## src/rtl/traffic_light_actuated_fsm.sv

```systemverilog
// Actuated two-way intersection controller: NS/EW greens with min/max limits,
// latched pedestrian walk phase, all-red clearance and a night flashing-yellow mode.
module traffic_light_actuated_fsm #(
   parameter int unsigned GREEN_TIME   = 5,
   parameter int unsigned MIN_GREEN    = 2,
   parameter int unsigned YELLOW_TIME  = 2,
   parameter int unsigned ALL_RED_TIME = 1,
   parameter int unsigned PED_TIME     = 3,
   parameter int unsigned FLASH_HALF   = 2,
   parameter int unsigned CNT_W        = 8
) (
   input  logic       clk,
   input  logic       rst,
   input  logic       ns_car,
   input  logic       ew_car,
   input  logic       ped_req,
   input  logic       night_mode,
   output logic       ns_red,
   output logic       ns_yellow,
   output logic       ns_green,
   output logic       ew_red,
   output logic       ew_yellow,
   output logic       ew_green,
   output logic       ped_walk,
   output logic       ped_pending,
   output logic [2:0] phase
);

   typedef enum logic [2:0] {
      S_NS_G    = 3'd0,
      S_NS_Y    = 3'd1,
      S_ALL_RED = 3'd2,
      S_EW_G    = 3'd3,
      S_EW_Y    = 3'd4,
      S_PED     = 3'd5,
      S_FLASH   = 3'd6
   } state_t;

   localparam logic DIR_NS = 1'b0;
   localparam logic DIR_EW = 1'b1;

   localparam logic [CNT_W-1:0] GREEN_LAST  = CNT_W'(GREEN_TIME - 1);
   localparam logic [CNT_W-1:0] MIN_LAST    = CNT_W'(MIN_GREEN - 1);
   localparam logic [CNT_W-1:0] YELLOW_LAST = CNT_W'(YELLOW_TIME - 1);
   localparam logic [CNT_W-1:0] AR_LAST     = CNT_W'(ALL_RED_TIME - 1);
   localparam logic [CNT_W-1:0] PED_LAST    = CNT_W'(PED_TIME - 1);
   localparam logic [CNT_W-1:0] FLASH_LAST  = CNT_W'(FLASH_HALF - 1);

   // Lamp vector layout: {ns_red, ns_yellow, ns_green, ew_red, ew_yellow, ew_green, ped_walk}
   localparam logic [6:0] LAMPS_RESET = 7'b001_100_0;

   state_t           state_q, state_d;
   logic [CNT_W-1:0] cnt_q, cnt_d;
   logic             next_dir_q, next_dir_d;
   logic             ped_pending_q, ped_pending_d;
   logic             flash_q, flash_d;
   logic [6:0]       lamps_q;

   function automatic logic [6:0] decode_lamps(input state_t s, input logic f);
      logic [6:0] l;
      case (s)
         S_NS_G:    l = 7'b001_100_0;
         S_NS_Y:    l = 7'b010_100_0;
         S_ALL_RED: l = 7'b100_100_0;
         S_EW_G:    l = 7'b100_001_0;
         S_EW_Y:    l = 7'b100_010_0;
         S_PED:     l = 7'b100_100_1;
         S_FLASH:   l = {1'b0, f, 1'b0, 1'b0, f, 1'b0, 1'b0};
         default:   l = 7'b100_100_0;
      endcase
      return l;
   endfunction

   always_comb begin
      state_d       = state_q;
      cnt_d         = cnt_q + 1'b1;
      next_dir_d    = next_dir_q;
      flash_d       = flash_q;
      ped_pending_d = ped_pending_q | ped_req;

      case (state_q)
         S_NS_G: begin
            // Yield only after min green, and before max-out only if own approach is empty.
            if ((cnt_q >= MIN_LAST) && (ew_car || ped_pending_q) &&
                (!ns_car || (cnt_q >= GREEN_LAST))) begin
               state_d = S_NS_Y;
               cnt_d   = '0;
            end else if (cnt_q >= GREEN_LAST) begin
               cnt_d = GREEN_LAST;
            end
         end

         S_EW_G: begin
            if ((cnt_q >= MIN_LAST) && (ns_car || ped_pending_q) &&
                (!ew_car || (cnt_q >= GREEN_LAST))) begin
               state_d = S_EW_Y;
               cnt_d   = '0;
            end else if (cnt_q >= GREEN_LAST) begin
               cnt_d = GREEN_LAST;
            end
         end

         S_NS_Y: begin
            if (cnt_q == YELLOW_LAST) begin
               state_d    = S_ALL_RED;
               cnt_d      = '0;
               next_dir_d = DIR_EW;
            end
         end

         S_EW_Y: begin
            if (cnt_q == YELLOW_LAST) begin
               state_d    = S_ALL_RED;
               cnt_d      = '0;
               next_dir_d = DIR_NS;
            end
         end

         S_ALL_RED: begin
            if (cnt_q == AR_LAST) begin
               cnt_d = '0;
               if (night_mode) begin
                  state_d = S_FLASH;
                  flash_d = 1'b1;
               end else if (ped_pending_q) begin
                  state_d       = S_PED;
                  ped_pending_d = ped_req;
               end else begin
                  state_d = (next_dir_q == DIR_EW) ? S_EW_G : S_NS_G;
               end
            end
         end

         S_PED: begin
            if (cnt_q == PED_LAST) begin
               state_d = (next_dir_q == DIR_EW) ? S_EW_G : S_NS_G;
               cnt_d   = '0;
            end
         end

         S_FLASH: begin
            if (!night_mode) begin
               state_d    = S_ALL_RED;
               cnt_d      = '0;
               next_dir_d = DIR_NS;
            end else if (cnt_q == FLASH_LAST) begin
               cnt_d   = '0;
               flash_d = ~flash_q;
            end
         end

         default: begin
            state_d = S_NS_G;
            cnt_d   = '0;
         end
      endcase
   end

   // Lamps are registered from the next state so they always match state_q.
   always_ff @(posedge clk) begin
      if (rst) begin
         state_q       <= S_NS_G;
         cnt_q         <= '0;
         next_dir_q    <= DIR_EW;
         ped_pending_q <= 1'b0;
         flash_q       <= 1'b1;
         lamps_q       <= LAMPS_RESET;
      end else begin
         state_q       <= state_d;
         cnt_q         <= cnt_d;
         next_dir_q    <= next_dir_d;
         ped_pending_q <= ped_pending_d;
         flash_q       <= flash_d;
         lamps_q       <= decode_lamps(state_d, flash_d);
      end
   end

   assign {ns_red, ns_yellow, ns_green, ew_red, ew_yellow, ew_green, ped_walk} = lamps_q;
   assign ped_pending = ped_pending_q;
   assign phase       = state_q;

endmodule

```

## config.mk

```make
export PLATFORM = ihp-sg13g2
export DESIGN_NAME = traffic_light_actuated_fsm
export DESIGN_NICKNAME = d
export VERILOG_FILES = /design/src/rtl/traffic_light_actuated_fsm.sv
export SDC_FILE = /design/constraint.sdc
export NUM_CORES = 1
export LEC_CHECK = 0
export ABC_AREA = 0
export BUFFER_PORTS_ARGS = -buffer_cell sg13g2_buf_2
export CAP_MARGIN = 0
export CORE_ASPECT_RATIO = 1.1
export CORE_MARGIN = 20
export CORE_UTILIZATION = 47
export DETAILED_ROUTE_END_ITERATION = 6
export GPL_TIMING_DRIVEN = 1
export PLACE_DENSITY = 0.67
export SYNTH_ARGS = -nofsm -noshare
export SYNTH_HDL_FRONTEND = slang
export SYNTH_SLANG_ARGS = --single-unit
```

## constraint.sdc

```tcl
create_clock -name clk -period 2 [get_ports clk]
set_clock_uncertainty 0.1 [all_clocks]
set_input_delay 0.1 -clock clk [delete_from_list [all_inputs] [get_ports clk]]
set_output_delay 0.1 -clock clk [all_outputs]
set_load 0.03 [all_outputs]
```

# ---- Yosys cells after proc, flatten, opt, wreduce, memory -nomap -nowiden
# Index checks and enable logic that the tools add are counted.
dict set report totals {
  ff_bits 21
  output_inout_bits 11
  elab_cells 75
}
dict set report op_classes {
  addsub 1
  n_lt_le_gt_ge 2
  eq_ne 16
  mux 32
  bitwise 2
  n_reduce_logical 16
}
# operator count
set ops {}
lappend ops {{8-bit two-way mux} 7}
lappend ops {{8-bit case mux with 6 select lines} 1}
lappend ops {{7-bit case mux with 6 select lines} 1}
lappend ops {{3-bit two-way mux} 8}
lappend ops {{3-bit equality test (second input constant)} 6}
lappend ops {{3-bit case mux with 6 select lines} 1}
lappend ops {{1-bit two-way mux} 11}
lappend ops {{3-bit by 2-bit equality test with 1-bit output (second input constant)} 3}
lappend ops {{8-bit by 1-bit adder with 8-bit output (second input constant)} 1}
lappend ops {{8-bit by 1-bit equality test with 1-bit output (second input constant)} 1}
lappend ops {{8-bit by 2-bit equality test with 1-bit output (second input constant)} 1}
lappend ops {{8-bit by 1-bit greater-or-equal comparator with 1-bit output (second input constant)} 1}
lappend ops {{8-bit by 3-bit greater-or-equal comparator with 1-bit output (second input constant)} 1}
lappend ops {{8-bit zero test} 1}
lappend ops {{3-bit by 1-bit equality test with 1-bit output (second input constant)} 2}
lappend ops {{3-bit zero test} 2}
lappend ops {{2-bit inequality test (second input constant)} 3}
lappend ops {{1-bit logical AND} 4}
lappend ops {{1-bit logical OR} 4}
lappend ops {{4-bit AND reduction} 1}
lappend ops {{1-bit case mux with 3 select lines} 1}
lappend ops {{3-bit nonzero test} 1}
lappend ops {{1-bit zero test} 2}
lappend ops {{2-bit two-way mux} 1}
lappend ops {{4 further kinds} 4}

# ---- Longest topological paths before layout
# Gate-level depths: netlist (run 1).
dict set report depth {
  ltp_word 7
  mapped_depth 8
  mapped_depth_nobuf 6
}

# ---- Least setup slack after synthesis (run 1)
# OpenSTA, ideal clock, no wires.
dict set report synth_path {
  kind {register to register}
  startpoint {register cnt_q[2]}
  endpoint {register lamps_q[6]}
  setup_ns 0.123
  arrival_time_ns 1.214
  required_ns 1.777
  slack_ns 0.563
  path_stages_with_launch 7
  period_less_slack_ns 1.437
  cell_sequence {dfrbpq_1 > nor4_2 > nand4_1 > a22oi_1 > nand4_1 > a21o_1 > a21oi_2}
}
dict set report synth_between {
  elab_chain_len 7
  elab_cells_between_ends 24
}
# element line_no
set synth_rtl {}
lappend synth_rtl {{start: declaration} 53} ;# logic [CNT_W-1:0] cnt_q, cnt_d;
lappend synth_rtl {{start signal: assignment} 170} ;# cnt_q <= cnt_d;
lappend synth_rtl {{8-bit by 1-bit greater-or-equal comparator with 1-bit output or 8-bit by 3-bit greater-or-equal comparator with 1-bit output (tied branches)} -}
lappend synth_rtl {{1-bit logical AND (tied with other cells)} 84} ;# if ((cnt_q >= MIN_LAST) && (ew_car || ped_pending_q) &&
lappend synth_rtl {{1-bit logical AND (on tied branches)} {84, 94}}
lappend synth_rtl {{3-bit two-way mux (on tied branches)} {84, 94}}
lappend synth_rtl {{3-bit case mux with 6 select lines *} 81} ;# case (state_q)
lappend synth_rtl {{3-bit equality test (tied with other cells)} 61} ;# case (s)
lappend synth_rtl {{7-bit case mux with 6 select lines *} 61}
lappend synth_rtl {{end signal: assignment} 174} ;# lamps_q <= decode_lamps(state_d, flash_d);
lappend synth_rtl {{end: declaration} 57} ;# logic [6:0] lamps_q;
# Mark *: on every way between the ends. The rest lies on a longest branch, timed or not.
# A chain may end at the register's enable or synchronous reset.

# ---- Worst setup path after layout (run 1)
dict set report layout_path {
  startpoint {register cnt_q[4]}
  endpoint {register lamps_q[6]}
}
# The elaborated chain is that of the path after synthesis.

==> results of run 1 <==
## synth_stat cells, drive strengths merged, types with 4 or more instances
cell type	instances	area (um2)
a21o	4	50.8
a21oi	15	142
a221oi	4	58.1
a22oi	6	65.1
and2	8	72.6
buf	8	116
dfrbpq	21	1030
inv	10	54.4
nand2	15	109
nand2b	4	36.3
nand3	9	81.6
nand3b	4	50.8
nand4	4	43.5
nor2	23	167
nor2b	7	67.1
nor3	4	36.3
nor4	5	65.3
o21ai	13	118
or2	4	38.1
xor2	5	72.6
## cell families after synthesis
kind of cell / Yosys count / synth area share (%)
other: 1 / 0.280
AO/OA/AOI/OAI: 42 / 16.7
XOR/XNOR: 7 / 3.92
AND/OR/NAND/NOR: 93 / 32.8
buffers and inverters: 18 / 6.58
flip-flops: 21 / 39.7
## final cells by class
class / count / share of cell area (%)
Clock buffer: 5 / 2.46
Timing Repair Buffer: 27 / 8.29
Inverter: 10 / 1.84
Tie cell: 21 / 5.16
Clock inverter: 3 / 0.552
Multi-Input combinational cell: 142 / 46.9
Sequential cell: 21 / 34.8
## sequential cells by signal, summed over array words and instances (netlist names)
name         count
cnt_q            8
lamps_q          7
flash_q          1
phase            3
next_dir_q       1
ped_pending      1
## what timing repair did
action                                 4_1_cts  5_1_grt
endpoints found under the hold margin        2        0
resized for setup                            0        0
hold buffers                                 2        0
## power breakdown
part | total, mW | switching, mW | internal (mW)
clock network | 0.191 | 0.0941 | 0.0965
registers | 0.687 | 0.0426 | 0.644
logic | 0.502 | 0.309 | 0.193
## per-layer routing
metal | wire (um) | share of wire (%) | vias to the layer above | GRT usage (%)
Metal1 | - | - | 724 | -
Metal5 | 0 | 0 | - | 0
Metal4 | 286 | 5.9 | 0 | 0
Metal3 | 2270 | 47 | 46 | 8.76
Metal2 | 2320 | 48 | 617 | 13.4
## how the worst min path moves through the flow
stage               cells after the start  slack (ps)                     end        from
finish                                  3          90  ped_pending$_SDFF_PP0_  night_mode
global route                            3         110  ped_pending$_SDFF_PP0_  night_mode
CTS                                     3          90  ped_pending$_SDFF_PP0_  night_mode
detailed placement                      3         170  ped_pending$_SDFF_PP0_     ped_req
global placement                        3         170  ped_pending$_SDFF_PP0_     ped_req
floorplan                               1          50   lamps_q[6]$_SDFF_PP0_         rst
## critical path: cells and delay by family, from the launching register on
kind	cells	cell delay, ps
AND/OR/NAND/NOR	3	850
AO/OA/AOI/OAI	3	430
flip-flops	1	230
## metrics by stage
stage,instance area [um2],power (mW),instances,utilization [%],hold slack [ps]
after global placement,2830,1.18,219,55.9,169
after CTS,2960,1.38,229,58.3,87.0
after floorplan,2740,1.09,202,-,49.9
after global routing,2960,1.46,229,58.3,111
after detailed placement,2830,1.18,219,55.9,172
final,2960,1.38,229,58.3,88.5
==> flow_metrics.py, run 1 <==
metrics = {
    "timing": {
        "setup_slack_ps": 269,
        "fin_tns_setup_ps": 0,
        "finalSetupViolCount": 0,
        "timing.final.crit_share_pct": 86.6,
        "slew_headroom_pct": 83.1,
        "worst_pin_slew_ps": 425,
        "slew_viol_final": 0,
        "final-hold-violation-count": 0,
        "period_needed_ps": 1730,
        "rsz0062_at_grt": "false",
        "drv_fanout": 0,
        "fmax_mhz": 578,
    },
    "die": {
        "fp.dieH_um": 118,
        "rows": 19,
        "initial_core_util_pct": 51.2,
        "dieArea_mm2": 0.0131,
        "die_w_um": 111,
        "tap_cells": 0,
        "pin_count": 17,
        "core_area_mm2": 0.00507,
    },
    "clocking": {
        "cts_setup_buffers": 0,
        "cts.sinks": 21,
        "cts_max_path_buffers": 2,
        "clk_latency_ps": 190,
        "htreeDepth": 2,
        "cts_tree": "done",
        "root_buffer": "buf_4",
        "clk_pin_slew_ps": 40,
        "numCtsBuffers": 5,
    },
    "setup_path": {
        "crit_end": "lamps_q[6]$_SDFF_PP0_",
        "reg2reg_to": "lamps_q[6]$_SDFF_PP0_",
        "start_kind": "flop",
        "path_cells": "nor4_2 -> nand4_1 -> a22oi_1 -> nand4_1 -> a21o_1 -> a21oi_2",
        "cp_slowest_stage_delay_ps": 310,
        "ff2ff_path_depth": 6,
        "critPathMaxFanout": 7,
        "crit_slowest_cell": "nand4_1",
        "path_common_cell": "nand4_1",
        "crit_start": "cnt_q[4]$_SDFF_PP0_",
        "critPathRequiredTime_ps": 1970,
        "cp-end-kind": "flop",
        "reg2reg_from": "cnt_q[4]$_SDFF_PP0_",
        "criticalPathCategory": "reg2reg",
        "rrSetupSlack_ps": 270,
        "arrival_ps": 1700,
    },
    "global_routing": {
        "grt_pass1_vias": 1348,
        "grt_pass1_wl_um": 7920,
        "grt_max_degree": 9,
        "antenna_found_initial": 0,
        "grt_usage_pct": 5.40,
        "overflow": 0,
    },
    "cells_and_area": {
        "multi_input_area_mm2": 0.00139,
        "fillers": 295,
        "regArea_mm2": 0.00103,
        "layout.cells.most_common": "nor2_1",
        "syn_to_final_growth_pct": 14.0,
        "final_cell_mix": "nor2_1, dfrbpq_1, tiehi, buf_2, nand2_1",
        "drive_above_1_share_pct": 11.4,
        "final_nets": 234,
        "num_antenna_cells": 0,
    },
    "placement": {
        "hpwl_um": 3860,
        "dp_slack_ps": 283,
        "gp_congestion": 0.488,
        "port_buffers": 16,
    },
    "route": {
        "drt_iter0_markers": 132,
        "post_drt_wl_per_cell_um": 21.3,
        "drt_pass1_iterations": 4,
        "viasPerCell": 6.06,
        "drtAntennaViolNets": 0,
        "drc": 0,
        "drt-total-wl_um": 4880,
        "routed-via-count": 1387,
    },
    "hold_path": {
        "hp-class": "in2reg",
    },
    "power_and_ir_drop": {
        "p_leak_nw": 142,
        "power.density_mw_per_mm2": 467,
        "vdd_drop_max_mv": 3.15,
    },
    "synth": {
        "synth_cell_types": 33,
        "synth_cells": 182,
        "synth-seq-cells": 21,
        "ys_seq_area_share_pct": 39.7,
        "synth_area_per_cell_um2": 14.2,
        "synth_area_mm2": 0.00259,
        "ys_warn_count": 1,
        "ys.flop_type": "dfrbpq_1",
    },
    "job": {
        "max_cap_violations": 0,
    },
    "status": {
        "status": "completed",
    },
}
Power figures use the tool's default switching activity.
==> run 2: changes to the inputs <==
ABC_AREA = 1   (was 0)
==> flow_metrics.py, run 2 <==
metrics = {
    "clocking": {
        "cts.sinks": 21,
        "cts_setup_buffers": 0,
        "numCtsBuffers": 5,
        "clk_pin_slew_ps": 40,
        "htreeDepth": 2,
        "cts_resized": 0,
        "clk_latency_ps": 190,
        "cts_max_path_buffers": 2,
        "root_buffer": "buf_4",
        "cts_tree": "done",
    },
    "timing": {
        "drv_fanout": 0,
        "fmax_mhz": 641,
        "timing.final.crit_share_pct": 78.0,
        "slew_viol_final": 0,
        "rsz0062_at_grt": "false",
        "worst_pin_slew_ps": 239,
        "fin_tns_setup_ps": 0,
        "final-hold-violation-count": 0,
        "slew_headroom_pct": 90.5,
        "finalSetupViolCount": 0,
        "period_needed_ps": 1560,
    },
    "die": {
        "rows": 19,
        "fp.dieH_um": 115,
        "dieArea_mm2": 0.0124,
        "die_w_um": 108,
        "initial_core_util_pct": 49.0,
        "pin_count": 17,
        "core_area_mm2": 0.00486,
        "tap_cells": 0,
    },
    "power_and_ir_drop": {
        "vdd_drop_max_mv": 2.61,
        "swShare_pct": 30.6,
        "power.density_mw_per_mm2": 453,
        "power_mw": 1.26,
        "p_sw_mw": 0.385,
        "p_leak_nw": 141,
        "clock_power_share_pct": 15.1,
        "p_seq_share_pct": 53.4,
        "internal_power_mw": 0.873,
        "combPwrFrac_pct": 31.5,
    },
    "cells_and_area": {
        "num_antenna_cells": 0,
        "drive_above_1_share_pct": 21.3,
        "final_util_pct": 57.1,
        "layout.cells.most_common": "inv_1",
        "regMostFlops": "cnt_q",
        "final_cell_mix": "inv_1, nand2_1, dfrbpq_1, tiehi, nor2_1",
        "final_nets": 230,
        "syn_to_final_growth_pct": 16.6,
        "largest_register_ffs": 8,
    },
    "synth": {
        "synth_cells": 179,
        "synth_area_mm2": 0.00238,
        "synth_common_cells": "nand2_1, inv_1, dfrbpq_1",
        "ys.flop_type": "dfrbpq_1",
        "ys_seq_area_share_pct": 43.2,
        "synth.top_cell.area_share_pct": 43.2,
        "ys_warn_count": 1,
        "yosysMostFrequentCell": "nand2_1",
        "ys_top_cells_by_area": "dfrbpq_1, nand2_1, inv_1",
        "synth-seq-cells": 21,
        "synth_top_area_cell": "dfrbpq_1",
        "synth_cell_types": 24,
        "synth_area_per_cell_um2": 13.3,
    },
    "route": {
        "routed-via-count": 1170,
        "drt_iter0_markers": 65,
        "drtAntennaViolNets": 0,
        "drt-total-wl_um": 3840,
        "drc": 0,
        "post_drt_wl_per_cell_um": 17.1,
        "viasPerCell": 5.20,
        "drt_pass1_iterations": 4,
    },
    "setup_path": {
        "path_cells": "nor2_2 -> nand2_2 -> nor2b_2 -> buf_1 -> nand3_1 -> o21ai_1 -> a21oi_1 -> dlygate4sd3_1",
        "criticalPathCategory": "reg2reg",
        "crit_slowest_cell": "dlygate4sd3_1",
        "critPathMaxFanout": 7,
        "start_kind": "flop",
        "cp-end-kind": "flop",
        "critPathRequiredTime_ps": 1970,
        "arrival_ps": 1530,
        "cp_slowest_stage_delay_ps": 380,
    },
    "hold_path": {
        "hp-class": "in2reg",
    },
    "placement": {
        "hpwl_um": 3160,
        "port_buffers": 16,
        "gp_congestion": 0.464,
    },
    "global_routing": {
        "overflow": 0,
        "grt_pass1_wl_um": 6160,
        "grt_max_degree": 8,
        "grt_usage_pct": 4.61,
        "grt_pass1_vias": 1171,
        "antenna_found_initial": 0,
    },
    "status": {
        "status": "completed",
    },
    "job": {
        "max_cap_violations": 0,
    },
}
run 2: what timing repair did:
item | CTS | global route
hold buffers | 2 | 0
endpoints found under the hold margin | 3 | 0
setup endpoints to repair | 0 | 0
run 2: metal layers:
layer | GRT usage (%) | vias to the layer above | routed length (um)
Metal5 | 0 | - | 0
Metal4 | 0 | 0 | 46
Metal3 | 7.60 | 12 | 1700
Metal2 | 11.3 | 512 | 2100
Metal1 | - | 646 | -
run 2: critical path: cells and delay by family, from the launching register on:
| family | cells | cell delay [ps] |
|---|---|---|
| simple gates | 4 | 380 |
| buf+inv | 2 | 560 |
| flops | 1 | 210 |
| compound gates | 2 | 190 |
run 2: layout make-up:
cell class / count / area (um2)
timing repair buffer: 19 / 185
sequential: 21 / 1030
multi-input combinational: 125 / 1150
tie: 21 / 152
clock inverter: 3 / 16.3
inverter: 31 / 171
fill: 287 / 2080
clock buffer: 5 / 72.6
run 2: final timing paths:
kind | start | endpoint | slack [ps] | cells after the start
hold / removal | night_mode | phase[0]$_SDFF_PP0_ | 160 | 5
setup / recovery | cnt_q[2]$_SDFF_PP0_ | ped_pending$_SDFF_PP0_ | 440 | 8
hold reg to reg | cnt_q[6]$_SDFF_PP0_ | cnt_q[6]$_SDFF_PP0_ | 240 | 2
setup reg to reg | cnt_q[2]$_SDFF_PP0_ | ped_pending$_SDFF_PP0_ | 440 | 8
run 2: logic make-up (layout without fill, tap and decap cells):
family / after synthesis / after routing / share of synthesized area (%)
AO/OA/AOI/OAI: 16 / 16 / 6.55
AND/OR/NAND/NOR: 108 / 108 / 41.2
other: 1 / 21 / 0.305
XOR/XNOR: 1 / 1 / 0.610
flip-flops: 21 / 21 / 43.2
buffers and inverters: 32 / 58 / 8.16
run 2: power by group through the flow:
stage / sequential, mW / clock, mW / combinational [mW]
after floorplan: 0.706 / 0 / 0.276
after detailed placement: 0.679 / 0 / 0.389
after global placement: 0.678 / 0 / 0.390
final: 0.671 / 0.190 / 0.397
after global routing: 0.676 / 0.210 / 0.440
after CTS: 0.672 / 0.195 / 0.394
run 2: through the flow:
| stage | hold WS (ps) | instance area [um2] | instances | setup slack (ps) |
|---|---|---|---|---|
| after floorplan | 52.7 | 2530 | 199 | 730 |
| after global placement | 172 | 2650 | 215 | 586 |
| after detailed placement | 172 | 2650 | 215 | 572 |
| after CTS | 150 | 2780 | 225 | 457 |
| after global routing | 164 | 2780 | 225 | 314 |
| final | 155 | 2780 | 225 | 439 |
==> run 3: changes to the inputs <==
clock period = 1.5 ns   (was 2 ns; I/O delays follow)
==> flow_metrics.py, run 3 (synthesis results as in run 2) <==
metrics = {
    "clocking": {
        "htreeDepth": 2,
        "numCtsBuffers": 5,
        "clk_pin_slew_ps": 40,
        "cts_tree": "done",
        "root_buffer": "buf_4",
        "cts_max_path_buffers": 2,
        "clk_latency_ps": 190,
        "cts.sinks": 21,
    },
    "global_routing": {
        "overflow": 0,
        "metal4_usage_pct": 0.281,
        "grt_max_degree": 8,
        "antenna_found_initial": 0,
        "use_metal2_pct": 11.4,
        "grt.busiest_layer": "Metal2",
        "grt_usage_pct": 4.63,
        "grt_pass1_wl_um": 6330,
        "grt_pass1_vias": 1215,
        "grtUsagemetal3_pct": 7.35,
    },
    "timing": {
        "slew_viol_final": 0,
        "period_needed_ps": 1340,
        "fin_tns_setup_ps": 0,
        "finalSetupViolCount": 0,
        "fmax_mhz": 744,
        "rsz0062_at_grt": "false",
        "final-hold-violation-count": 0,
        "slew_headroom_pct": 90.7,
        "timing.final.crit_share_pct": 89.6,
        "worst_pin_slew_ps": 234,
        "drv_fanout": 0,
    },
    "die": {
        "dieArea_mm2": 0.0124,
        "initial_core_util_pct": 49.0,
        "rows": 19,
        "core_area_mm2": 0.00486,
        "fp.dieH_um": 115,
        "die_w_um": 108,
        "tap_cells": 0,
        "pin_count": 17,
    },
    "route": {
        "drtAntennaViolNets": 0,
        "drt_pass1_iterations": 4,
        "drc": 0,
        "drt-total-wl_um": 3720,
        "routed-via-count": 1154,
        "drt_iter0_markers": 47,
        "post_drt_wl_per_cell_um": 16.3,
        "viasPerCell": 5.04,
    },
    "power_and_ir_drop": {
        "p_leak_nw": 137,
        "p_seq_share_pct": 53.0,
        "swShare_pct": 30.5,
        "vdd_drop_max_mv": 3.13,
        "combPwrFrac_pct": 32.0,
        "power.density_mw_per_mm2": 599,
        "power_mw": 1.68,
        "clock_power_share_pct": 15.0,
        "internal_power_mw": 1.17,
        "p_sw_mw": 0.513,
    },
    "hold_path": {
        "hp-class": "in2reg",
        "holdPathStages": 3,
    },
    "cells_and_area": {
        "largest_register_ffs": 8,
        "regMostFlops": "cnt_q",
        "final_cell_mix": "inv_1, nand2_1, dfrbpq_1, tiehi",
        "drive_above_1_share_pct": 21.4,
        "num_antenna_cells": 0,
        "layout.cells.most_common": "inv_1",
        "syn_to_final_growth_pct": 18.0,
        "fin_cells": 229,
        "final_nets": 234,
        "fillers": 287,
    },
    "setup_path": {
        "arrival_ps": 1300,
        "ff2ff_path_depth": 10,
        "critPathMaxFanout": 7,
        "cp-end-kind": "flop",
        "criticalPathCategory": "reg2reg",
        "start_kind": "flop",
        "rrSetupSlack_ps": 160,
        "critPathRequiredTime_ps": 1450,
    },
    "placement": {
        "gp_congestion": 0.464,
        "dp_cells": 216,
        "port_buffers": 16,
        "hpwl_um": 3030,
    },
    "job": {
        "max_cap_violations": 0,
    },
    "status": {
        "status": "completed",
    },
}
run 3: cell count changes in the layout (fill, tap and decap cells not counted), sizes merged:
| cell | previous run | this run |
|---|---|---|
| buf | 22 | 26 |
run 3: worst paths after layout:
check / from / end
max: phase[2]$_SDFF_PP0_ / cnt_q[6]$_SDFF_PP0_
min: night_mode / ped_pending$_SDFF_PP0_
max reg2reg: phase[2]$_SDFF_PP0_ / cnt_q[6]$_SDFF_PP0_
min reg2reg: cnt_q[5]$_SDFF_PP0_ / cnt_q[5]$_SDFF_PP0_
run 3: final cells by class:
class | instances | area (um2) | area share [%]
clock inverters | 3 | 16.3 | 0.581
tie cells | 21 | 152 | 5.43
inverters | 31 | 171 | 6.07
flip-flops and latches | 21 | 1030 | 36.6
clock buffers | 5 | 72.6 | 2.58
multi-input cells | 125 | 1150 | 41.1
repair buffers | 23 | 214 | 7.62
run 3: what timing repair did:
item	CTS	global route
setup endpoints to repair	0	5
gates resized for setup	0	1
setup buffers	0	3
hold buffers	2	0
endpoints found under the hold margin	4	0
run 3: power by group through the flow:
stage	clock, mW	sequential [mW]	combinational (mW)
finish	0.253	0.892	0.538
global route	0.287	0.900	0.602
global placement	0	0.901	0.528
detailed placement	0	0.902	0.526
CTS	0.264	0.892	0.533
floorplan	0	0.941	0.368
run 3: critical path, cell delays in order (launching register included):
cell and delay, ps:
dfrbpq_1 260, inv_1 90, nor2_2 80, nand2_1 100, nor2_2 120, nor2_1 60
inv_1 60, nor3_1 40, nor2_1 90, inv_1 110, nor3_1 100
run 3: per-stage QoR:
step	instance area (um2)	util (%)	worst slack [ps]	hold slack [ps]
after floorplan	2530	-	230	27.7
after global placement	2660	54.8	137	148
after detailed placement	2660	54.8	123	153
after CTS	2780	57.3	101	42.0
after global routing	2810	57.8	1.39	53.4
final	2810	57.8	156	44.9
run 3: metal layers:
metal	up-vias	wire length, um
Metal1	655	-
Metal2	484	2010
Metal3	15	1590
Metal4	0	122
Metal5	-	0
